### src/rtl/fir4_feeder.sv
// Sample feeder for the shared-multiplier 4-tap FIR: buffers samples in a FIFO and
// issues one start per sample. It holds the coefficient bank and runs a done watchdog.
module fir4_feeder #(
    parameter int DEPTH   = 8,
    parameter int TIMEOUT = 15
) (
    input  logic                     clk,
    input  logic                     rst_n,
    input  logic                     in_valid,
    output logic                     in_ready,
    input  logic [7:0]               in_data,
    input  logic                     flush,
    input  logic                     cfg_we,
    input  logic [1:0]               cfg_addr,
    input  logic [7:0]               cfg_data,
    output logic [7:0]               h0,
    output logic [7:0]               h1,
    output logic [7:0]               h2,
    output logic [7:0]               h3,
    output logic                     fir_start,
    output logic [7:0]               fir_x,
    input  logic                     fir_done,
    output logic [$clog2(DEPTH):0]   fifo_count,
    output logic [15:0]              issued_cnt,
    output logic                     timeout_err
);
    localparam int AW = $clog2(DEPTH);
    localparam int CW = AW + 1;
    localparam int TW = $clog2(TIMEOUT) + 1;

    typedef enum logic {
        ST_IDLE,
        ST_WAIT
    } state_t;

    state_t          state_reg, state_next;
    logic [TW-1:0]   timer_reg, timer_next;
    logic [AW-1:0]   wr_ptr_reg, rd_ptr_reg;
    logic [CW-1:0]   count_reg;
    logic            fir_start_reg;
    logic [7:0]      fir_x_reg;
    logic [15:0]     issued_reg;
    logic            timeout_reg;
    logic [7:0]      mem [DEPTH];
    logic [7:0]      coef [4];

    logic push, issue, abort, done_eff;

    assign in_ready = (count_reg < CW'(DEPTH)) && !flush;
    assign push     = in_valid && in_ready;
    // A done arriving while start is still high belongs to no issued sample.
    assign done_eff = fir_done && !fir_start_reg;

    always_comb begin
        state_next = state_reg;
        timer_next = timer_reg;
        issue      = 1'b0;
        abort      = 1'b0;
        case (state_reg)
            ST_IDLE: begin
                if (count_reg != '0 && !flush) begin
                    issue      = 1'b1;
                    state_next = ST_WAIT;
                end
            end
            ST_WAIT: begin
                if (done_eff) begin
                    // The entries being flushed are never issued, even on a done edge.
                    if (count_reg != '0 && !flush) begin
                        issue = 1'b1;
                    end else begin
                        state_next = ST_IDLE;
                    end
                end else if (timer_reg == TW'(TIMEOUT - 1)) begin
                    abort      = 1'b1;
                    state_next = ST_IDLE;
                end else begin
                    timer_next = timer_reg + TW'(1);
                end
            end
            default: state_next = ST_IDLE;
        endcase
        if (issue) begin
            timer_next = '0;
        end
    end

    always_ff @(posedge clk or negedge rst_n) begin
        if (!rst_n) begin
            state_reg     <= ST_IDLE;
            timer_reg     <= '0;
            wr_ptr_reg    <= '0;
            rd_ptr_reg    <= '0;
            count_reg     <= '0;
            fir_start_reg <= 1'b0;
            fir_x_reg     <= 8'd0;
            issued_reg    <= 16'd0;
            timeout_reg   <= 1'b0;
        end else begin
            state_reg     <= state_next;
            timer_reg     <= timer_next;
            fir_start_reg <= issue;
            if (issue) begin
                fir_x_reg  <= mem[rd_ptr_reg];
                issued_reg <= issued_reg + 16'd1;
            end
            if (abort) begin
                timeout_reg <= 1'b1;
            end
            if (flush) begin
                wr_ptr_reg <= '0;
                rd_ptr_reg <= '0;
                count_reg  <= '0;
            end else begin
                if (push) begin
                    wr_ptr_reg <= wr_ptr_reg + AW'(1);
                end
                if (issue) begin
                    rd_ptr_reg <= rd_ptr_reg + AW'(1);
                end
                case ({push, issue})
                    2'b10:   count_reg <= count_reg + CW'(1);
                    2'b01:   count_reg <= count_reg - CW'(1);
                    default: count_reg <= count_reg;
                endcase
            end
        end
    end

    // Storage array kept free of reset so it maps onto RAM.
    always_ff @(posedge clk) begin
        if (push) begin
            mem[wr_ptr_reg] <= in_data;
        end
    end

    for (genvar gi = 0; gi < 4; gi++) begin : g_coef
        logic [7:0] coef_reg;
        always_ff @(posedge clk or negedge rst_n) begin
            if (!rst_n) begin
                coef_reg <= (gi == 0) ? 8'd1 : 8'd0;
            end else if (cfg_we && cfg_addr == 2'(gi)) begin
                coef_reg <= cfg_data;
            end
        end
        assign coef[gi] = coef_reg;
    end

    assign h0          = coef[0];
    assign h1          = coef[1];
    assign h2          = coef[2];
    assign h3          = coef[3];
    assign fir_start   = fir_start_reg;
    assign fir_x       = fir_x_reg;
    assign fifo_count  = count_reg;
    assign issued_cnt  = issued_reg;
    assign timeout_err = timeout_reg;
endmodule

### config.mk
export PLATFORM = ihp-sg13g2
export DESIGN_NAME = fir4_feeder
export DESIGN_NICKNAME = d
export VERILOG_FILES = /design/src/rtl/fir4_feeder.sv
export SDC_FILE = /design/constraint.sdc
export NUM_CORES = 1
export LEC_CHECK = 0
export BUFFER_PORTS_ARGS = -buffer_cell sg13g2_buf_2
export CAP_MARGIN = 10
export CORE_ASPECT_RATIO = 1.1
export CORE_MARGIN = 20
export CORE_UTILIZATION = 55
export CTS_CLUSTER_DIAMETER = 100
export DETAILED_ROUTE_END_ITERATION = 8
export PLACE_DENSITY = 0.79
export RECOVER_POWER = 50
export SYNTH_ARGS = -nofsm -noshare
export SYNTH_HDL_FRONTEND = slang
export SYNTH_SLANG_ARGS = --single-unit
### constraint.sdc
create_clock -name clk -period 1.4 [get_ports clk]
set_input_delay 0.28 -clock clk [delete_from_list [all_inputs] [get_ports clk]]
set_output_delay 0.28 -clock clk [all_outputs]
set_load 0.05 [all_outputs]
==> results of run 1 <==
-- placed cells by master (no fill, tap or decap), drive strengths merged --
cell,count
buf,187
dfrbpq,138
mux2,95
tiehi,64
nor2,30
a21oi,22
mux4,16
xnor2,16
xor2,15
inv,14
nand3,13
nor2b,13
nand2,11
nand4,7
nor3,4
and4,4
nand2b,4
and2,3
and3,2
a22oi,2
a221oi,1
or2,1
o21ai,1
a21o,1
-- per-layer routing --
layer   track usage  vias to the layer above  routed length (µm)  share of wire
Metal5            0                        -                   0              0
Metal4            0                        0                 289          0.014
Metal3        0.123                       54                8290           0.41
Metal2        0.222                     1822               11500           0.57
Metal1            -                     2044                   -              -
-- worst max-delay path by stage --
stage / startpoint / end / cells past startpoint
floorplan: fifo_count[3] / mem[6][0] / 7
global placement: fir_done / issued_cnt[4] / 7
detailed placement: fir_done / issued_cnt[7] / 7
CTS: fifo_count[0] / issued_cnt[7] / 6
global route: fifo_count[0] / issued_cnt[7] / 6
finish: fifo_count[0] / issued_cnt[7] / 6
-- critical path: stages, from the launching register on --
cell and delay (ns):
dfrbpq_1 0.23, nor2_1 0.10, a221oi_1 0.27, and4_1 0.26
buf_1 0.11, nand2b_1 0.08, xnor2_1 0.10
-- cells in the mapped netlist (all sizes together) --
cell type,number,area share
xnor2,16,0.021
a22oi,2,0.0020
nand2b,4,0.0038
xor2,15,0.020
and3,2,0.0023
buf,38,0.030
mux4,16,0.056
tiehi,1,0.00066
nor2b,13,0.011
nor2,30,0.020
inv,4,0.0020
and2,3,0.0025
o21ai,1,0.00083
nor3,4,0.0033
nand3,13,0.011
a21o,1,0.0012
a221oi,1,0.0013
nand2,11,0.0073
and4,4,0.0053
nand4,7,0.0069
dfrbpq,138,0.62
a21oi,22,0.018
or2,1,0.00083
mux2,95,0.16
-- final cells by class --
class | instances | area [µm²] | area share
timing repair buffer | 137 | 1140 | 0.0827
clock buffer | 50 | 1510 | 0.109
inverter | 4 | 21.8 | 0.00158
multi-input combinational | 261 | 3850 | 0.279
clock inverter | 10 | 54.4 | 0.00394
sequential | 138 | 6760 | 0.490
tie | 64 | 464 | 0.0336
-- logic make-up (layout without fill, tap and decap cells) --
kind of cell           Yosys count  in the layout  share of synthesized area
buffers and inverters           42            201                     0.0322
multiplexers                   111            111                      0.213
other                            1             64                   0.000661
flip-flops                     138            138                      0.616
XOR/XNOR                        31             31                     0.0410
AND/OR/NAND/NOR                 92             92                     0.0742
AO/OA/AOI/OAI                   27             27                     0.0235
-- power breakdown --
group	total (mW)	internal, mW	switching [mW]
registers	6.64	6.28	0.360
clock network	4.83	3.41	1.42
logic	2.23	0.856	1.37
==> flow_metrics.py, run 1 <==
metrics = {
    "routing": {
        "drt_iter0_drc": 174,
        "totalWireLength_um": 20100,
        "dr.pass1.iters": 5,
        "drcViolationCount": 0,
        "wl_per_cell_um": 30.3,
        "routed_via_density": 5.90,
        "vias": 3920,
        "ant_nets": 0,
    },
    "pwr": {
        "power_density_nw_per_um2": 992,
        "p_leak_nw": 463,
        "ir_drop_mv": 9.39,
        "p_total_mw": 13.7,
    },
    "setup_path": {
        "critPathRequiredTime_ns": 1.64,
        "crit_path_start_kind": "flop",
        "cp-end-kind": "flop",
        "worstPathArrival_ns": 1.53,
        "ff2ff_path_depth": 6,
        "worstReg2RegStart": "fifo_count[0]",
        "rrSetupSlack_ns": 0.11,
        "path_class": "flop to flop",
        "reg2reg_to": "issued_cnt[7]",
        "crit_fanout": 6,
    },
    "synthesis": {
        "synth_area_per_cell_um2": 24.8,
        "synth.distinct_cells": 30,
        "syn_inst": 442,
        "ys_warn_count": 1,
        "syn_area_um2": 11000,
        "synth-seq-area-share": 0.616,
        "ys_ff_latch": 138,
    },
    "finish": {
        "instances_no_fill": 664,
        "fillers": 772,
        "final_core_util": 0.715,
        "diodes": 0,
        "final_area_um2": 13800,
        "area_delta_synth_final_pct": 25.8,
        "top_register": "mem",
        "final_nets": 679,
        "largest_reg_flops": 64,
        "drive_gt1_frac": 0.176,
    },
    "sta": {
        "fmax_mhz": 775,
        "layout_min_cycle_time_ns": 1.29,
        "drv_fanout": 1,
        "hold_viol_final": 0,
        "drv_slew": 0,
        "fin_crit_sh": 0.922,
        "finalSetupViolations": 0,
        "worst_slack_ns": 0.109,
        "clock_skew_ns": 0.00501,
        "worst_pin_slew_ns": 0.533,
        "worst_hold_slack_ns": 0.0766,
        "tns_ns": 0,
        "relSlewSlack": 0.787,
        "rsz0062_at_grt": "false",
    },
    "floorplanning": {
        "dieWidth_um": 175,
        "core_area_um2": 19300,
        "std_cell_rows": 38,
        "ioPinCount": 87,
        "taps": 0,
        "start_util": 0.569,
        "die_h_um": 188,
        "die-area_um2": 32900,
    },
    "global_routing": {
        "antenna_found_initial": 0,
        "grt_pass1_wl_um": 31200,
        "gr-total-overflow": 0,
        "grt_max_degree": 17,
        "grt_pass1_vias": 4269,
        "track_usage": 0.0834,
    },
    "worst_hold_path": {
        "hold_depth": 2,
        "hold_start": "flush",
        "hold-path-endpoint": "fifo_count[2]",
        "hp-class": "primary input to flop",
    },
    "placed_design": {
        "dp_cells": 604,
        "gp_congestion": 0.565,
        "place_ws_ns": 0.0316,
        "numPortBuffers": 86,
        "dp_hpwl_um": 14200,
        "postPlaceCellArea_um2": 12300,
    },
    "clock_tree": {
        "clk_latency_ns": 0.36,
        "cts_buffer_depth": 3,
        "cts.hold.buffers_added": 0,
        "cts_max_level": 5,
        "clk_pin_slew_worst_paths_ns": 0.02,
        "cts_resized": 0,
        "cts_tree": "built",
        "cts_made_buffers": 49,
        "root_buffer": "buf_8",
        "post-cts-setup-buffer-count": 0,
        "cts.sinks": 138,
    },
    "flow_run": {
        "cap_violations": 0,
    },
    "run_status": {
        "status": "finished with violations",
        "violations": "fanout limit",
    },
}
Note: power is estimated with default switching activity, not from simulation.
==> inputs of run 2 (changes only) <==
Settings changed: ABC_AREA from default to 1.
==> flow_metrics.py, run 2 <==
metrics = {
    "setup_path": {
        "worstPathArrival_ns": 1.68,
        "critPathRequiredTime_ns": 1.64,
        "crit_fanout": 3,
        "max_stage_delay_ns": 0.19,
        "path_class": "flop to flop",
        "cp-end-kind": "flop",
        "crit_path_start_kind": "flop",
        "cp-startpoint": "issued_cnt[0]",
        "rrSetupSlack_ns": -0.03,
        "worstReg2RegStart": "issued_cnt[0]",
        "slowest_stage": "dfrbpq_2",
        "path_delay_family": "simple AND/OR/NAND/NOR gates",
        "cp.buffers_inverters": 1,
        "crit_chain": "nand2_2 -> nor2_2 -> nand2_2 -> nor2_2 -> nand4_1 -> nor3_2 -> nand3_1 -> buf_1 -> nor3_2 -> nand3_1 -> nand2_1",
    },
    "routing": {
        "routed_via_density": 5.91,
        "drt_iter0_drc": 295,
        "dr.pass1.iters": 4,
        "wl_per_cell_um": 25.7,
        "totalWireLength_um": 23400,
        "metal4WireLength_um": 877,
        "top_layer_used": "Metal4",
        "drcViolationCount": 0,
        "vias": 5395,
        "wl_metal2_um": 12500,
        "ant_nets": 0,
        "wl_metal3_um": 10000,
    },
    "finish": {
        "largest_reg_flops": 64,
        "final_common_cell": "dfrbpq_1",
        "top_register": "mem",
        "drive_gt1_frac": 0.191,
        "final_core_util": 0.744,
        "final_nets": 927,
        "diodes": 0,
        "layout_common_cells": "dfrbpq_1, o21ai_1, nand2_1, buf_2, buf_1",
        "area_delta_synth_final_pct": 29.7,
    },
    "run_status": {
        "violations": "fanout limit, setup timing",
        "status": "finished with violations",
    },
    "clock_tree": {
        "cts.hold.buffers_added": 0,
        "cts_max_level": 5,
        "cts_made_buffers": 49,
        "cts.sinks": 138,
        "root_buffer": "buf_8",
        "clk_latency_ns": 0.37,
        "clk_pin_slew_worst_paths_ns": 0.02,
        "cts_buffer_depth": 3,
        "cts_tree": "built",
    },
    "sta": {
        "worst_hold_slack_ns": 0.0791,
        "worst_pin_slew_ns": 0.282,
        "drv_slew": 0,
        "hold_viol_final": 0,
        "drv_fanout": 1,
        "relSlewSlack": 0.887,
        "rsz0062_at_grt": "true",
        "worst_slack_ns": -0.0336,
        "fin_crit_sh": 1.02,
        "layout_min_cycle_time_ns": 1.43,
        "fmax_mhz": 698,
        "finalSetupViolations": 1,
        "clock_skew_ns": 0.00867,
    },
    "synthesis": {
        "synth_area_per_cell_um2": 17.2,
        "synth-seq-area-share": 0.609,
        "syn_inst": 645,
        "ys_ff_latch": 138,
        "syn_area_um2": 11100,
        "synth.distinct_cells": 25,
        "synth_top_area_share": 0.609,
        "yosys.area.top_type": "dfrbpq_1",
        "synthTopCellsByCount": "dfrbpq_1, o21ai_1, nand2_1",
        "synth.most_common_cell": "dfrbpq_1",
        "synth_area_leaders": "dfrbpq_1, o21ai_1, nand2_1, inv_1, mux2_1",
        "synth_ff_type": "dfrbpq_1",
        "ys_warn_count": 1,
    },
    "global_routing": {
        "grt_pass1_wl_um": 35600,
        "track_usage": 0.0937,
        "grt_pass1_vias": 5288,
        "gr-total-overflow": 0,
        "grt_max_degree": 17,
        "antenna_found_initial": 0,
    },
    "floorplanning": {
        "start_util": 0.573,
        "core_area_um2": 19400,
        "ioPinCount": 87,
        "dieWidth_um": 175,
        "taps": 0,
        "die-area_um2": 33200,
        "std_cell_rows": 38,
        "die_h_um": 189,
    },
    "pwr": {
        "power_density_nw_per_um2": 1010,
        "p_leak_nw": 419,
        "ir_drop_mv": 15.4,
        "p_total_mw": 14.5,
    },
    "placed_design": {
        "numPortBuffers": 86,
        "dp_hpwl_um": 16900,
        "gp_congestion": 0.542,
    },
    "flow_run": {
        "cap_violations": 0,
    },
    "worst_hold_path": {
        "hp-class": "primary input to flop",
        "hold_start": "cfg_data[0]",
    },
}
-- run 2: cell count changes in the layout (fill, tap and decap cells not counted), moves of 10 or more --
cell / before / now
mux4_1: 16 / 0
nor2b_1: 12 / 2
o21ai_1: 1 / 127
xor2_1: 15 / 2
inv_1: 14 / 67
buf_2: 63 / 92
mux2_1: 95 / 12
nand2_1: 11 / 124
nand2b_1: 3 / 22
-- run 2: worst register-to-register path: stages, from the launching register on --
cell and delay [ns]:
dfrbpq_2 0.19, nand2_2 0.06, nor2_2 0.08, nand2_2 0.06, nor2_2 0.06, nand4_1 0.18, nor3_2 0.15, nand3_1 0.15
buf_1 0.11, nor3_2 0.11, nand3_1 0.10, nand2_1 0.06
-- run 2: path summary, 6_finish.rpt --
| check | end | depth (start not counted) |
|---|---|---|
| worst max register to register | issued_cnt[14] | 11 |
| worst min-delay path | h0[0] | 2 |
| worst min register to register | mem[2][2] | 2 |
| worst max-delay path | issued_cnt[14] | 11 |
| min in group asynchronous | issued_cnt[11] | 1 |
| max in group asynchronous | h2[5] | 3 |
-- run 2: kinds of logic (layout without fill, tap and decap cells) --
kind of cell | Yosys count | count (layout) | synth area share
AOI/OAI and AO/OA | 163 | 163 | 0.138
and+or+nand+nor | 230 | 230 | 0.168
other | 1 | 64 | 0.000654
muxes | 12 | 12 | 0.0196
DFF | 138 | 138 | 0.609
xor gates and xnor gates | 11 | 11 | 0.0144
buffers and inverters | 90 | 295 | 0.0503
-- run 2: final cells by class --
| class | count | area (µm²) |
|---|---|---|
| multi-input combinational | 416 | 3780 |
| tie | 64 | 464 |
| inverter | 59 | 325 |
| clock inverter | 10 | 54.4 |
| sequential | 138 | 6770 |
| clock buffer | 51 | 1520 |
| fill | 838 | 4970 |
| timing repair buffer | 175 | 1500 |
-- run 2: per-layer routing --
metal,vias up,GRT usage
Metal3,153,0.142
Metal5,-,0
Metal4,0,0.00271
Metal2,2533,0.242
Metal1,2709,-
-- run 2: timing repair --
action	4_1_cts	5_1_grt
endpoints found under the setup margin	0	5
gates resized for setup	0	4
setup buffers	0	12
-- run 2: per-stage QoR --
step | TNS [ns] | instance area, µm² | worst slack, ns | std cells
floorplan | 0 | 11600 | 0.00662 | 708
global placement | 0 | 12800 | 0.0507 | 840
detailed placement | -0.0709 | 12800 | -0.0286 | 840
CTS | 0 | 14300 | 0.00797 | 901
global route | -0.301 | 14400 | -0.128 | 913
finish | -0.0336 | 14400 | -0.0336 | 913
-- run 2: report_power, final --
| group | internal (mW) | total [mW] | switching [mW] |
|---|---|---|---|
| Combinational | 0.932 | 2.75 | 1.82 |
| Sequential | 6.59 | 6.95 | 0.353 |
| Clock | 3.42 | 4.86 | 1.44 |
